[src/rtl/noc_out_port_arbiter_if.sv]
// Channel bundle between the NREQ routing blocks, the shared output buffer
// and the downstream link of one router output port.
interface noc_out_port_arbiter_if #(
  parameter int WIDTH = 11,
  parameter int NREQ  = 3,
  parameter int GW    = $clog2(NREQ)
);
  logic [NREQ-1:0]       in_valid;
  logic [NREQ*WIDTH-1:0] in_data;
  logic [NREQ-1:0]       in_ready;
  logic                  out_valid;
  logic [WIDTH-1:0]      out_data;
  logic                  out_ready;
  logic [GW-1:0]         grant_id;
  logic [15:0]           pkt_count;

  modport master (
    input  in_valid, in_data, out_ready,
    output in_ready, out_valid, out_data, grant_id, pkt_count
  );

  modport slave (
    output in_valid, in_data, out_ready,
    input  in_ready, out_valid, out_data, grant_id, pkt_count
  );
endinterface

[src/rtl/noc_out_port_arbiter.sv]
// Round-robin arbiter feeding a one-entry output buffer, with a programmable
// recovery gap after every downstream handshake.
module noc_out_port_arbiter #(
  parameter int WIDTH   = 11,
  parameter int NREQ    = 3,
  parameter int GAP_CYC = 0,
  parameter int GW      = $clog2(NREQ)
) (
  input  logic                  clk,
  input  logic                  rst_n,
  noc_out_port_arbiter_if.master arb_io
);

  typedef enum logic [1:0] {IDLE, SEND, GAP} arbState_e;

  arbState_e        state_q, state_d;
  logic [GW-1:0]    ptr_q, ptr_d;
  logic [WIDTH-1:0] outData_q, outData_d;
  logic [GW-1:0]    grantId_q, grantId_d;
  logic [3:0]       gapCnt_q, gapCnt_d;
  logic [15:0]      pktCount_q, pktCount_d;

  logic             winnerValid;
  logic [GW-1:0]    winnerIdx;
  logic [GW-1:0]    cand;
  logic [NREQ-1:0]  readyVec;

  // Search starts one past the last winner so a continuously valid requester
  // waits at most NREQ-1 grants.
  always_comb begin
    winnerValid = 1'b0;
    winnerIdx   = '0;
    cand        = '0;
    for (int k = 1; k <= NREQ; k++) begin
      cand = GW'((int'(ptr_q) + k) % NREQ);
      if (!winnerValid && arb_io.in_valid[cand]) begin
        winnerValid = 1'b1;
        winnerIdx   = cand;
      end
    end
  end

  always_comb begin
    readyVec            = '0;
    readyVec[winnerIdx] = 1'b1;
  end

  always_ff @(posedge clk or negedge rst_n) begin
    if (!rst_n) begin
      state_q    <= IDLE;
      ptr_q      <= GW'(NREQ - 1);
      outData_q  <= '0;
      grantId_q  <= '0;
      gapCnt_q   <= '0;
      pktCount_q <= '0;
    end else begin
      state_q    <= state_d;
      ptr_q      <= ptr_d;
      outData_q  <= outData_d;
      grantId_q  <= grantId_d;
      gapCnt_q   <= gapCnt_d;
      pktCount_q <= pktCount_d;
    end
  end

  always_comb begin
    state_d    = state_q;
    ptr_d      = ptr_q;
    outData_d  = outData_q;
    grantId_d  = grantId_q;
    gapCnt_d   = gapCnt_q;
    pktCount_d = pktCount_q;
    case (state_q)
      IDLE: begin
        if (winnerValid) begin
          outData_d = arb_io.in_data[winnerIdx*WIDTH +: WIDTH];
          grantId_d = winnerIdx;
          ptr_d     = winnerIdx;
          state_d   = SEND;
        end
      end
      SEND: begin
        if (arb_io.out_ready) begin
          pktCount_d = pktCount_q + 16'd1;
          if (GAP_CYC > 0) begin
            state_d  = GAP;
            gapCnt_d = 4'(GAP_CYC - 1);
          end else begin
            state_d = IDLE;
          end
        end
      end
      GAP: begin
        if (gapCnt_q == 4'd0) begin
          state_d = IDLE;
        end else begin
          gapCnt_d = gapCnt_q - 4'd1;
        end
      end
      default: state_d = IDLE;
    endcase
  end

  // rst_n gates in_ready directly so no requester sees a grant during reset.
  always_comb begin
    arb_io.in_ready  = '0;
    arb_io.out_valid = (state_q == SEND);
    if (rst_n && (state_q == IDLE) && winnerValid) begin
      arb_io.in_ready = readyVec;
    end
  end

  assign arb_io.out_data  = outData_q;
  assign arb_io.grant_id  = grantId_q;
  assign arb_io.pkt_count = pktCount_q;

endmodule

[src/flat_wrapper.sv]
// flat-port wrapper written by rule: the top's interface ports become plain ports
module noc_out_port_arbiter_flat 
#(
  parameter int WIDTH   = 11,
  parameter int NREQ    = 3,
  parameter int GAP_CYC = 0,
  parameter int GW      = $clog2(NREQ)
)
  (clk, rst_n, arb_io_in_valid, arb_io_in_data, arb_io_out_ready, arb_io_in_ready, arb_io_out_valid, arb_io_out_data, arb_io_grant_id, arb_io_pkt_count);
  noc_out_port_arbiter_if #(.WIDTH(WIDTH), .NREQ(NREQ), .GW(GW)) arb_io_i ();
  input  logic clk;
  input  logic rst_n;
  input wire logic [$bits(arb_io_i.in_valid)-1:0] arb_io_in_valid;
  input wire logic [$bits(arb_io_i.in_data)-1:0] arb_io_in_data;
  input wire logic [$bits(arb_io_i.out_ready)-1:0] arb_io_out_ready;
  output wire logic [$bits(arb_io_i.in_ready)-1:0] arb_io_in_ready;
  output wire logic [$bits(arb_io_i.out_valid)-1:0] arb_io_out_valid;
  output wire logic [$bits(arb_io_i.out_data)-1:0] arb_io_out_data;
  output wire logic [$bits(arb_io_i.grant_id)-1:0] arb_io_grant_id;
  output wire logic [$bits(arb_io_i.pkt_count)-1:0] arb_io_pkt_count;
  assign arb_io_i.in_valid = arb_io_in_valid;
  assign arb_io_i.in_data = arb_io_in_data;
  assign arb_io_i.out_ready = arb_io_out_ready;
  assign arb_io_in_ready = arb_io_i.in_ready;
  assign arb_io_out_valid = arb_io_i.out_valid;
  assign arb_io_out_data = arb_io_i.out_data;
  assign arb_io_grant_id = arb_io_i.grant_id;
  assign arb_io_pkt_count = arb_io_i.pkt_count;
  noc_out_port_arbiter #(.WIDTH(WIDTH), .NREQ(NREQ), .GAP_CYC(GAP_CYC), .GW(GW)) u_core (.clk(clk), .rst_n(rst_n), .arb_io(arb_io_i));
endmodule
[config.mk]
export PLATFORM = ihp-sg13g2
export DESIGN_NAME = noc_out_port_arbiter_flat
export DESIGN_NICKNAME = d
export VERILOG_FILES = /design/src/rtl/noc_out_port_arbiter_if.sv /design/src/rtl/noc_out_port_arbiter.sv /design/src/flat_wrapper.sv
export SDC_FILE = /design/constraint.sdc
export NUM_CORES = 1
export LEC_CHECK = 0
export BUFFER_PORTS_ARGS = -buffer_cell sg13g2_buf_2
export CAP_MARGIN = 30
export CELL_PAD_IN_SITES_DETAIL_PLACEMENT = 0
export CELL_PAD_IN_SITES_GLOBAL_PLACEMENT = 1
export CORE_ASPECT_RATIO = 1.25
export CORE_MARGIN = 24
export CORE_UTILIZATION = 35
export DETAILED_ROUTE_END_ITERATION = 7
export PLACE_DENSITY = 0.83
export SYNTH_ARGS = -nofsm -noshare
export SYNTH_HDL_FRONTEND = slang
export SYNTH_SLANG_ARGS = --single-unit
[constraint.sdc]
create_clock -name clk -period 3.3 [get_ports clk]
set_input_delay 0.165 -clock clk [delete_from_list [all_inputs] [get_ports clk]]
set_output_delay 0.165 -clock clk [all_outputs]
set_load 0.02 [all_outputs]
* Word-level counts from Yosys, hierarchy flattened *
Index checks and enable logic that the tools add are counted.

storage, ports and cells
  bits in registers = 37
  input bits = 39
  word-level logic and storage cells = 59

cells by class
  add/subtract/negate cells = 5
  multipliers = 1
  divide/modulo/power cells = 3
  $lt $le $gt $ge = 5
  equal/unequal tests = 5
  shift operators = 1
  multiplexer cells = 19
  bitwise gates (word level) = 1
  reduce and logical (&&, ||, !) cells = 13

operators with widths
  operator                 count
  $mod A32 B3 Y32 const B  3
  $shiftx A33 B7 Y11       1
  $add A16 B1 Y16 const B  1
  $lt A2 B3 Y1 const B     4
  $mux W2                  6
  $mux W1                  7
  $add A2 B2 Y3 const B    2
  $bmux W1 S2              3
  $mul A2 B4 Y6 const B    1
  $pmux W2 S3              1
  $reduce_and A2 Y1        3
  $logic_and A1 B1 Y1      5
  $logic_not A4 Y1         1
  $ne A2 B1 Y1 const B     2
  $sub A4 B1 Y4 const B    1
  $add A2 B1 Y3 const B    1
  $mux W3                  1
  $reduce_and A3 Y1        1
  $demux W1 S2             1
  $eq A2 B1 Y1 const B     1
  $eq A2 B2 Y1 const B     1
  $ge A2 B1 Y1 const B     1
  $logic_not A1 Y1         2
  $logic_not A2 Y1         1
  other kinds (2)          2

* Depth between registers and ports, before layout *
Gate-level depths: netlist (run 1).

  depth after elaboration = 16
  depth in mapped cells = 7
  gate-level depth less buffers = 4

* Worst setup path before layout (run 1) *
Ideal clock, no wire load.

  kind = reg2reg
  from = reg u_core.state_q[0]
  to = reg u_core.pktCount_q[15], in the netlist u_core.arb_io.pkt_count[15]
  arrival = 0.982 ns
  data required time = 3.176 ns
  setup slack = 2.193 ns
  stages on the path, launching flop included = 5
  path buffers = 0
  cell sequence = dfrbpq_1 > nand4_1 > nor4_2 > nand3_1 > xnor2_1

between the ends
  longest elaborated chain between the ends = 2

RTL lines
  item                                line                        RTL
  start: declaration                  noc_out_port_arbiter.sv:16  arbState_e state_q, state_d;
  start signal: assignment            noc_out_port_arbiter.sv:57  state_q <= state_d;
  $eq A2 B1 Y1                        noc_out_port_arbiter.sv:73  case (state_q)
  $reduce_and A2 Y1 (no source line)  n/a
  end signal: assignment              noc_out_port_arbiter.sv:62  pktCount_q <= pktCount_d;
  end: declaration                    noc_out_port_arbiter.sv:21  logic [15:0] pktCount_q, pktCount_d;

No other way between the ends.
A chain may end at the register's enable or synchronous reset.

==> metrics, run 1 <==
largest family of logic cells by synthesized area simple AND/OR/NAND/NOR gates; mapped cell area 3097 um^2; max-slew violation count 0; Cell Chain, Critical Path nor2b_1 > o21ai_1 > nand3_1 > and4_1 > buf_2; largest net degree at the start of global routing 9; GR Util All Layers 5.069%; worst hold slack roughly 0.11 ns; Final Cycle Share 43.48%; synthesized instance count 188; Syn Area/Cell ~16 um^2; Clock Root Buffer buf_4; DRT iter0 DRCs 99; leakage 310.5 nW; peak clock frequency supported by timing between 600 and 700 MHz; vias per std cell 5.656; Arr. time, crit path 1.27 ns; Pwr Density 285.7 nW/um^2; top cell type by total area after synthesis dfrbpq_1; antenna violations before repair 0; top-count cell post-synth dfrbpq_1; Final GP Congestion 0.5277; Multi-input gate area between 1000 and 1500 um^2; initial core utilization between 30% and 40%; nets 313; post-CTS sizing 0; Skew-Pair Late Insertion Delay 0.22 ns; Yosys warnings 1; max-fanout violation count 0; HP Class input pin to register; total CTS buffers 9; chip width around 130 um; Max-slew headroom between 80 and 90%; Setup TNS 0 ns; DR pass1 iterations 6; # port buffers 71; simple-gate share of the synthesized area 19.04%; total die area 20240 um^2; GR Overflow Total 0; Antenna Violating Nets Remaining 0; Final Worst Setup Slack roughly 1.9 ns; VDD IR-drop max 1761 uV; vias in the first global route between 1500 and 2000; global-route wire length before repair between 10000 and 15000 um; Layout Area Growth over Synthesis 25.83%; ys flop type dfrbpq_1; top cells by count, synth 31 x dfrbpq_1, 18 x nor2_1, 16 x inv_1; # clock sinks 31; Startpoint Class register; antenna cell count 0; critical-path maximum fanout 5; R2R depth 5; delay of the slowest critical-path stage 0.25 ns; Setup Slack @ Placement roughly 2.1 ns; Remaining DRCs 0; Metal2 wire length 3979 um; die height about 150 um; min Tclk post-route 1.435 ns; skew final 0.002808 ns; Final Hold Vio Count 0; # setup viols final 0; drt wl/cell 26.37 um; crit path kind register to output pin; Syn Nets 227; Core Rows 27; Top Family by Delay on Critical Path simple AND/OR/NAND/NOR gates; area share of the largest cell type after synthesis between 40% and 50%; # Taps 0; Clock Tree Buf Depth 2; critical path depth in cells 5; Post-CTS Hold Fix Bufs 0; via count 1544; overall power 1.113 mW; wirelength, routed 7200 um; post-synthesis compound-gate area fraction between 10% and 20%; mux cell area share after synthesis less than 1%; RSZ-0062 raised after global routing false; Cell variety after synth 26; Hold Crit Depth 2; FILL cells 526; wire length on Metal3 3201 um; Worst path slowest cell nand3_1; Layout Utilization a little under half; Metal4 routed WL 19 um; WP buf/inv 1; TritonCTS clock tree done; core area 8573 um^2; Ports slightly above 70; setup repair bufs after CTS 0; main area contributors after synthesis dfrbpq_1 49%, a221oi_1 6.1%, xnor2_1 6.1%; hpwl dp 6089 um; Setup crit end kind output pin; clock-pin slew on the worst setup and hold paths 0.04 ns; status completed; synthesis-stage register bit count 31; register area share after synthesis 49.04%; Max-cap violations 0; worst-margin pin slew 0.3465 ns; FF/Latch Area 1519 um^2; CTS H-Tree Depth 3; post-synthesis xor/xnor area fraction around 7.5%; layout cell share with drive strength beyond 1 30.40%; CP required 3.13 ns
[cell type report]
type / instances / area share, %
sequential: 31 / 38.97
timing repair buffer: 88 / 19.69
multi-input combinational: 128 / 35.61
clock buffer: 9 / 3.352
inverter: 16 / 2.235
clock inverter: 1 / 0.1397
[worst register-to-register path, stage by stage, from the launching register on]
cell,delay [ns]
dfrbpq_1,0.26
inv_1,0.09
a221oi_1,0.33
buf_1,0.24
a22oi_1,0.11
o21ai_1,0.05
[cell families after synthesis]
family / count (synthesis)
buffers and inverters: 29
AOI/OAI and AO/OA: 50
muxes: 1
and+or+nand+nor: 61
DFF: 31
xor gates and xnor gates: 16
[worst paths after layout]
check / start / to / slack [ns]
min reg2reg: u_core.arb_io.pkt_count[15] / u_core.arb_io.pkt_count[15] / 0.28
max in group asynchronous: rst_n / u_core.arb_io.out_data[1] / 2.62
max: u_core.arb_io.grant_id[0] / arb_io_in_ready[0] / 1.87
min: arb_io_out_ready / u_core.state_q[0] / 0.11
min in group asynchronous: rst_n / u_core.arb_io.pkt_count[0] / 0.15
max reg2reg: u_core.ptr_q[1] / u_core.arb_io.out_data[1] / 2.10
[power by group]
group          internal (mW)  total, mW  switching (mW)
clock network          0.100      0.182          0.0812
registers              0.619      0.664          0.0454
logic                  0.114      0.268           0.154
[cells in the final DEF, fill, tap and decap left out, types with 12 or more instances in the layout]
cell	instances
dfrbpq_1	31
buf_1	17
nor2_1	18
a21oi_1	12
inv_1	17
xnor2_1	13
buf_2	71
and3_1	12
a221oi_1	13
o21ai_1	13
[per-layer routing]
layer	vias up	global-route usage, %	share of wire, %
Metal3	8	7.679	44
Metal4	0	0	0.26
Metal5	-	0	0
Metal1	864	-	-
Metal2	672	13.22	55
[flip-flops by register name, summed over array words and instances, names as in the netlist]
| register | flops |
|---|---|
| u_core.arb_io.pkt_count | 16 |
| u_core.arb_io.out_data | 11 |
| u_core.arb_io.grant_id | 2 |
| u_core.ptr_q | 1 |
| u_core.state_q | 1 |
[stage by stage]
stage	area (um^2)	std cells
5_1_grt	3897	273
2_1_floorplan	3097	188
3_5_place_dp	3761	263
4_1_cts	3897	273
6_report	3897	273
3_3_place_gp	3761	263
(Power assumes the default switching activity.)
==> run 2: changes to the inputs <==
--- a/config.mk
+++ b/config.mk
@@ -13,7 +13,7 @@
 export CORE_MARGIN = 24
 export CORE_UTILIZATION = 35
 export DETAILED_ROUTE_END_ITERATION = 7
-export PLACE_DENSITY = 0.83
+export PLACE_DENSITY = 0.86
 export SYNTH_ARGS = -nofsm -noshare
 export SYNTH_HDL_FRONTEND = slang
 export SYNTH_SLANG_ARGS = --single-unit
==> constraint.sdc (replaced) <==
create_clock -name clk -period 1.2 [get_ports clk]
set_input_delay 0.06 -clock clk [delete_from_list [all_inputs] [get_ports clk]]
set_output_delay 0.06 -clock clk [all_outputs]
set_load 0.02 [all_outputs]
==> run 2 against run 1 <==
Effect of this change: sequential power increased to 2.7 times the previous value; non-clock buffer count rose by 14; hold slack worse by 0.079 ns; critical path depth is the same; highest routed layer unchanged.
==> metrics, run 2 (synthesis gave the netlist of run 1 again) <==
worst-margin pin slew 0.2204 ns (was 0.3465 ns); max-fanout violation count 0 (unchanged); Final Hold Vio Count 0 (unchanged); Pwr Density 773.6 nW/um^2 (was 285.7 nW/um^2); via count 1619 (was 1544); # clock sinks 31 (unchanged); peak clock frequency supported by timing 905.5 MHz; FF/Latch Area 1520 um^2 (was 1519 um^2); Multi-input gate area 1397 um^2 (was 1388 um^2); Antenna Violating Nets Remaining 0 (unchanged); # port buffers 71 (unchanged); antenna violations before repair 0 (unchanged); sequential power share 58.1% (was 59.7%); Max-slew headroom 91.21% (was 86.18%); vias in the first global route 1648 (was 1640); max reg flops 16 (unchanged); max-slew violation count 0 (unchanged); Skew-Pair Late Insertion Delay 0.22 ns (about the same); Cell Chain, Critical Path nand2b_2 > nand3_1 > buf_4 > and4_1 > buf_2 (was nor2b_1 > o21ai_1 > nand3_1 > and4_1 > buf_2); # Taps 0 (unchanged); Setup Slack @ Placement 0.08408 ns (was 2.069 ns); wirelength, routed 7696 um (was 7200 um); Max-cap violations 0 (unchanged); Setup TNS 0 ns (unchanged); status completed (unchanged); hpwl dp 6379 um (was 6089 um); # setup viols final 0 (unchanged); clock power share 16.0% (was 16.3%); initial core utilization 36.13% (unchanged); crit path kind register to output pin (unchanged); Final Cycle Share 92.03%; Startpoint Class register (unchanged); Sw Share 25.66% (was 25.20%); DRT iter0 DRCs 108 (was 99); Ports 72 (unchanged); GR Overflow Total 0 (unchanged); total CTS buffers 9 (unchanged); Setup crit end kind output pin (unchanged); Final GP Congestion 0.5434 (was 0.5277); combinational power share 25.8% (was 24.0%); CP required 1.14 ns (was 3.13 ns); nets 327 (was 313); vias per std cell 5.641 (was 5.656); global-route wire length before repair 11160 um (was 11040 um); most common cell after layout, fill and taps aside buf_2 (unchanged); leakage 296.8 nW (was 310.5 nW); TritonCTS clock tree done (unchanged); drt wl/cell 26.82 um (was 26.37 um); Remaining DRCs 0 (unchanged); largest net degree at the start of global routing 9 (unchanged); total die area 20240 um^2 (unchanged); Clock Tree Buf Depth 2 (unchanged); min Tclk post-route 1.104 ns; HP Class input pin to register (unchanged); FILL cells 552 (was 526); GR Util All Layers 5.178% (was 5.069%); dpl cells 269 (was 263); antenna cell count 0 (unchanged); critical-path maximum fanout 8 (was 5); delay of the slowest critical-path stage 0.21 ns (was 0.25 ns); Clock Root Buffer buf_4 (unchanged); worst hold slack 0.03529 ns (was 0.1147 ns); Layout Area Growth over Synthesis 30.87% (was 25.83%); Worst path slowest cell dfrbpq_2 (was nand3_1); Psw 804.7 uW (was 280.6 uW); Finished Layout Cells 287 (was 273); Core Rows 27 (unchanged); layout cell share with drive strength beyond 1 32.75% (was 30.40%); core area 8573 um^2 (unchanged); CTS H-Tree Depth 3 (unchanged); Cell Int Power 2.331 mW (was 832.4 uW); Arr. time, crit path 1.04 ns (was 1.27 ns); chip width 132.1 um (unchanged); die height 153.2 um (unchanged); VDD IR-drop max 4226 uV (was 1761 uV); RSZ-0062 raised after global routing false (unchanged); commonest cells after routing, fill and taps aside 77 x buf_2, 30 x dfrbpq_1, 22 x buf_1, 18 x nor2_1, 17 x inv_1 (was 71 x buf_2, 31 x dfrbpq_1, 18 x nor2_1, 17 x inv_1, 17 x buf_1); clock-pin slew on the worst setup and hold paths 0.04 ns (about the same); Final Worst Setup Slack 0.09564 ns (was 1.865 ns); skew final 0.004133 ns (was 0.002808 ns); DR pass1 iterations 4 (was 6)
-- run 2: power groups by stage --
stage                     sequential, mW  combinational, mW  clock [mW]
after floorplan                     1.94              0.312           0
after global placement              1.83              0.773           0
after detailed placement            1.83              0.789           0
after CTS                           1.82              0.807       0.512
after global routing                1.84              0.892       0.569
final                               1.82              0.810       0.503
-- run 2: final timing paths --
kind                                            start                           to  slack (ns)  cells after the start
max in group asynchronous                       rst_n    u_core.arb_io.out_data[3]        0.68                      3
max                         u_core.arb_io.grant_id[0]           arb_io_in_ready[0]         0.1                      5
min reg2reg                 u_core.arb_io.grant_id[1]    u_core.arb_io.grant_id[1]        0.28                      2
min in group asynchronous                       rst_n              u_core.ptr_q[1]        0.05                      1
max reg2reg                u_core.arb_io.pkt_count[4]  u_core.arb_io.pkt_count[15]        0.13                      4
min                                arb_io_in_data[19]    u_core.arb_io.out_data[8]        0.04                      3
-- run 2: critical path: cells and delay by family, from the launching register on --
family | cells | cell delay, ns
AND/OR/NAND/NOR | 3 | 0.41
buffers and inverters | 2 | 0.21
flip-flops | 1 | 0.21
-- run 2: layout make-up --
| type | count | share of cell area, % |
|---|---|---|
| clock buffer | 9 | 3.223 |
| clock inverter | 1 | 0.1343 |
| inverter | 16 | 2.149 |
| multi-input combinational | 128 | 34.47 |
| sequential | 31 | 37.51 |
| timing repair buffer | 102 | 22.52 |
-- run 2: layer usage --
layer / vias to the layer above / routed length (um) / global-route usage, %
Metal1: 901 / - / -
Metal2: 704 / 4169 / 13.19
Metal3: 14 / 3454 / 8.080
Metal4: 0 / 73 / 0
Metal5: - / 0 / 0
-- run 2: repair_timing --
item / 4_1_cts / 5_1_grt
setup buffers: 4 / 3
endpoints found under the hold margin: 0 / 1
hold buffers: 0 / 1
endpoints found under the setup margin: 2 / 13
pin swaps: 2 / 2
resized for setup: 0 / 5
cloned: 0 / 0
-- run 2: metrics by stage --
| step | util [%] | instance area, um^2 | power [mW] |
|---|---|---|---|
| 2_1_floorplan | - | 3097 | 2.250 |
| 3_3_place_gp | 44.61 | 3825 | 2.601 |
| 3_5_place_dp | 44.61 | 3825 | 2.624 |
| 4_1_cts | 46.62 | 3997 | 3.140 |
| 5_1_grt | 47.28 | 4053 | 3.305 |
| 6_report | 47.28 | 4053 | 3.136 |
==> run 3: changes to the inputs <==
--- a/config.mk
+++ b/config.mk
@@ -13,7 +13,8 @@
 export CORE_MARGIN = 24
 export CORE_UTILIZATION = 35
 export DETAILED_ROUTE_END_ITERATION = 7
-export PLACE_DENSITY = 0.86
+export PLACE_DENSITY = 0.83
+export REMOVE_ABC_BUFFERS = 1
 export SYNTH_ARGS = -nofsm -noshare
 export SYNTH_HDL_FRONTEND = slang
 export SYNTH_SLANG_ARGS = --single-unit
==> constraint.sdc (replaced) <==
create_clock -name clk -period 1.13 [get_ports clk]
set_input_delay 0.0565 -clock clk [delete_from_list [all_inputs] [get_ports clk]]
set_output_delay 0.0565 -clock clk [all_outputs]
set_load 0.02 [all_outputs]
==> run 3 against run 2 <==
Effect of this change: count of clock-buffer cells in the layout unchanged; routed wire length fell by 1.1%; combinational power grew 12%; critical path depth stayed put; flip-flop and latch count unchanged; hold slack worse by 0.024 ns; cell area is 0.49% higher; register-to-register slack lost 0.04 ns; sequential power up 4%; power is 6.8% higher; first-iteration DRC count down 34%.
==> metrics, run 3 (synthesis gave the netlist of run 1 again) <==
Max-slew headroom 85.46% (was 91.21%); antenna violations before repair 0 (unchanged); Final Cycle Share 93.24%; most common cell after layout, fill and taps aside buf_2 (unchanged); drt wl/cell 26.16 um (was 26.82 um); Ports 72 (unchanged); Worst path slowest cell dfrbpq_2 (unchanged); layout cell share with drive strength beyond 1 32.30% (was 32.75%); DR pass1 iterations 4 (unchanged); CTS H-Tree Depth 3 (unchanged); Remaining DRCs 0 (unchanged); Final GP Congestion 0.5543 (was 0.5434); total die area 20240 um^2 (unchanged); GR Overflow Total 0 (unchanged); Max-cap violations 0 (unchanged); # setup viols final 0 (unchanged); RSZ-0062 raised after global routing true (was false); Skew-Pair Late Insertion Delay 0.22 ns (about the same); initial core utilization 36.13% (unchanged); Layout Area Growth over Synthesis 31.52% (was 30.87%); # clock sinks 31 (unchanged); # Taps 0 (unchanged); FILL cells 537 (was 552); TritonCTS clock tree done (unchanged); hpwl dp 6313 um (was 6379 um); chip width 132.1 um (unchanged); worst-margin pin slew 0.3646 ns (was 0.2204 ns); global-route wire length before repair 11460 um (was 11160 um); Layout Utilization 47.51% (was 47.28%); Pwr Density 822.1 nW/um^2 (was 773.6 nW/um^2); DRT iter0 DRCs 71 (was 108); Setup crit end kind output pin (unchanged); Clock Root Buffer buf_4 (unchanged); Final Hold Vio Count 0 (unchanged); Post-CTS Hold Fix Bufs 0 (unchanged); largest net degree at the start of global routing 9 (unchanged); Core Rows 27 (unchanged); Multi-input gate area 1397 um^2 (unchanged); critical-path maximum fanout 5 (was 8); via count 1643 (was 1619); min Tclk post-route 1.054 ns; delay of the slowest critical-path stage 0.21 ns (about the same); core area 8573 um^2 (unchanged); wirelength, routed 7614 um (was 7696 um); overall power 3.349 mW (was 3.136 mW); max reg flops 16 (unchanged); skew final 0.004993 ns (was 0.004133 ns); Startpoint Class register (unchanged); GR Util All Layers 5.242% (was 5.178%); CP required 1.07 ns (was 1.14 ns); VDD IR-drop max 11020 uV (was 4226 uV); nets 331 (was 327); Arr. time, crit path 1.00 ns (was 1.04 ns); vias in the first global route 1683 (was 1648); total CTS buffers 9 (unchanged); max-fanout violation count 0 (unchanged); commonest cells after routing, fill and taps aside 76 x buf_2, 29 x dfrbpq_1, 28 x buf_1, 18 x nor2_1, 17 x inv_1 (was 77 x buf_2, 30 x dfrbpq_1, 22 x buf_1, 18 x nor2_1, 17 x inv_1); vias per std cell 5.646 (was 5.641); peak clock frequency supported by timing 949.1 MHz; Antenna Violating Nets Remaining 0 (unchanged); clock-pin slew on the worst setup and hold paths 0.04 ns (about the same); Cell Chain, Critical Path nor2b_2 > o21ai_1 > nand3_1 > and4_1 > buf_2 (was nand2b_2 > nand3_1 > buf_4 > and4_1 > buf_2); status completed (unchanged); max-slew violation count 0 (unchanged); # port buffers 71 (unchanged); antenna cell count 0 (unchanged); crit path kind register to output pin (unchanged); leakage 297.7 nW (was 296.8 nW); HP Class input pin to register (unchanged); Clock Tree Buf Depth 2 (unchanged); die height 153.2 um (unchanged); FF/Latch Area 1522 um^2 (was 1520 um^2)
run 3: cell types whose count changed in the layout (fill, tap and decap cells not counted), sizes merged:
cell / delta
dlygate4sd3: -1
buf: +5
run 3: layout make-up:
class,count,share of cell area [%]
Sequential cell,31,37.37
Multi-Input combinational cell,128,34.30
Timing Repair Buffer,106,22.85
Clock buffer,9,3.207
Inverter,16,2.138
Clock inverter,1,0.1336
run 3: routing by layer:
layer | track usage [%] | routed length [um] | vias up | share of wire (%)
Metal2 | 13.28 | 3992 | 727 | 52
Metal4 | 0 | 82 | 0 | 1.1
Metal1 | - | - | 900 | -
Metal5 | 0 | 0 | - | 0
Metal3 | 8.237 | 3539 | 16 | 46
run 3: timing repair:
action                                  in CTS  in global routing
endpoints found under the setup margin       2                 14
resized for setup                            0                  6
pin swaps                                    2                  5
setup buffers                                3                  2
run 3: worst paths after layout:
check | slack [ns] | depth (start not counted) | endpoint | start
max in group asynchronous | 0.75 | 2 | u_core.arb_io.out_data[8] | rst_n
hold / removal | 0.01 | 2 | u_core.state_q[0] | arb_io_out_ready
setup reg to reg | 0.09 | 5 | u_core.arb_io.out_data[7] | u_core.arb_io.grant_id[0]
min in group asynchronous | 0.09 | 1 | u_core.arb_io.out_data[6] | rst_n
setup / recovery | 0.08 | 5 | arb_io_in_ready[0] | u_core.arb_io.grant_id[0]
hold reg to reg | 0.29 | 2 | u_core.arb_io.grant_id[1] | u_core.arb_io.grant_id[1]
run 3: through the flow:
step,std cells,setup TNS [ns],setup WS (ns),area [um^2],hold slack [ns]
final,291,0,0.07642,4073,0.01092
after global routing,291,-0.05591,-0.03487,4073,0.01543
after CTS,289,0,0.006809,4041,0.008863
after detailed placement,276,0,0.06060,3883,0.2374
after global placement,276,0,0.07028,3883,0.2355
after floorplan,175,0,0.002016,2994,0.1330
run 3: report_power, final:
part | switching [mW] | internal (mW)
combinational | 0.518 | 0.389
clock | 0.246 | 0.293
sequential | 0.0932 | 1.81
total | 0.856 | 2.49
run 3: critical path, delay by kind of cell (launching register included):
family,cells,cell delay (ns)
compound gates,1,0.11
buf+inv,1,0.09
flops,1,0.21
simple gates,3,0.36
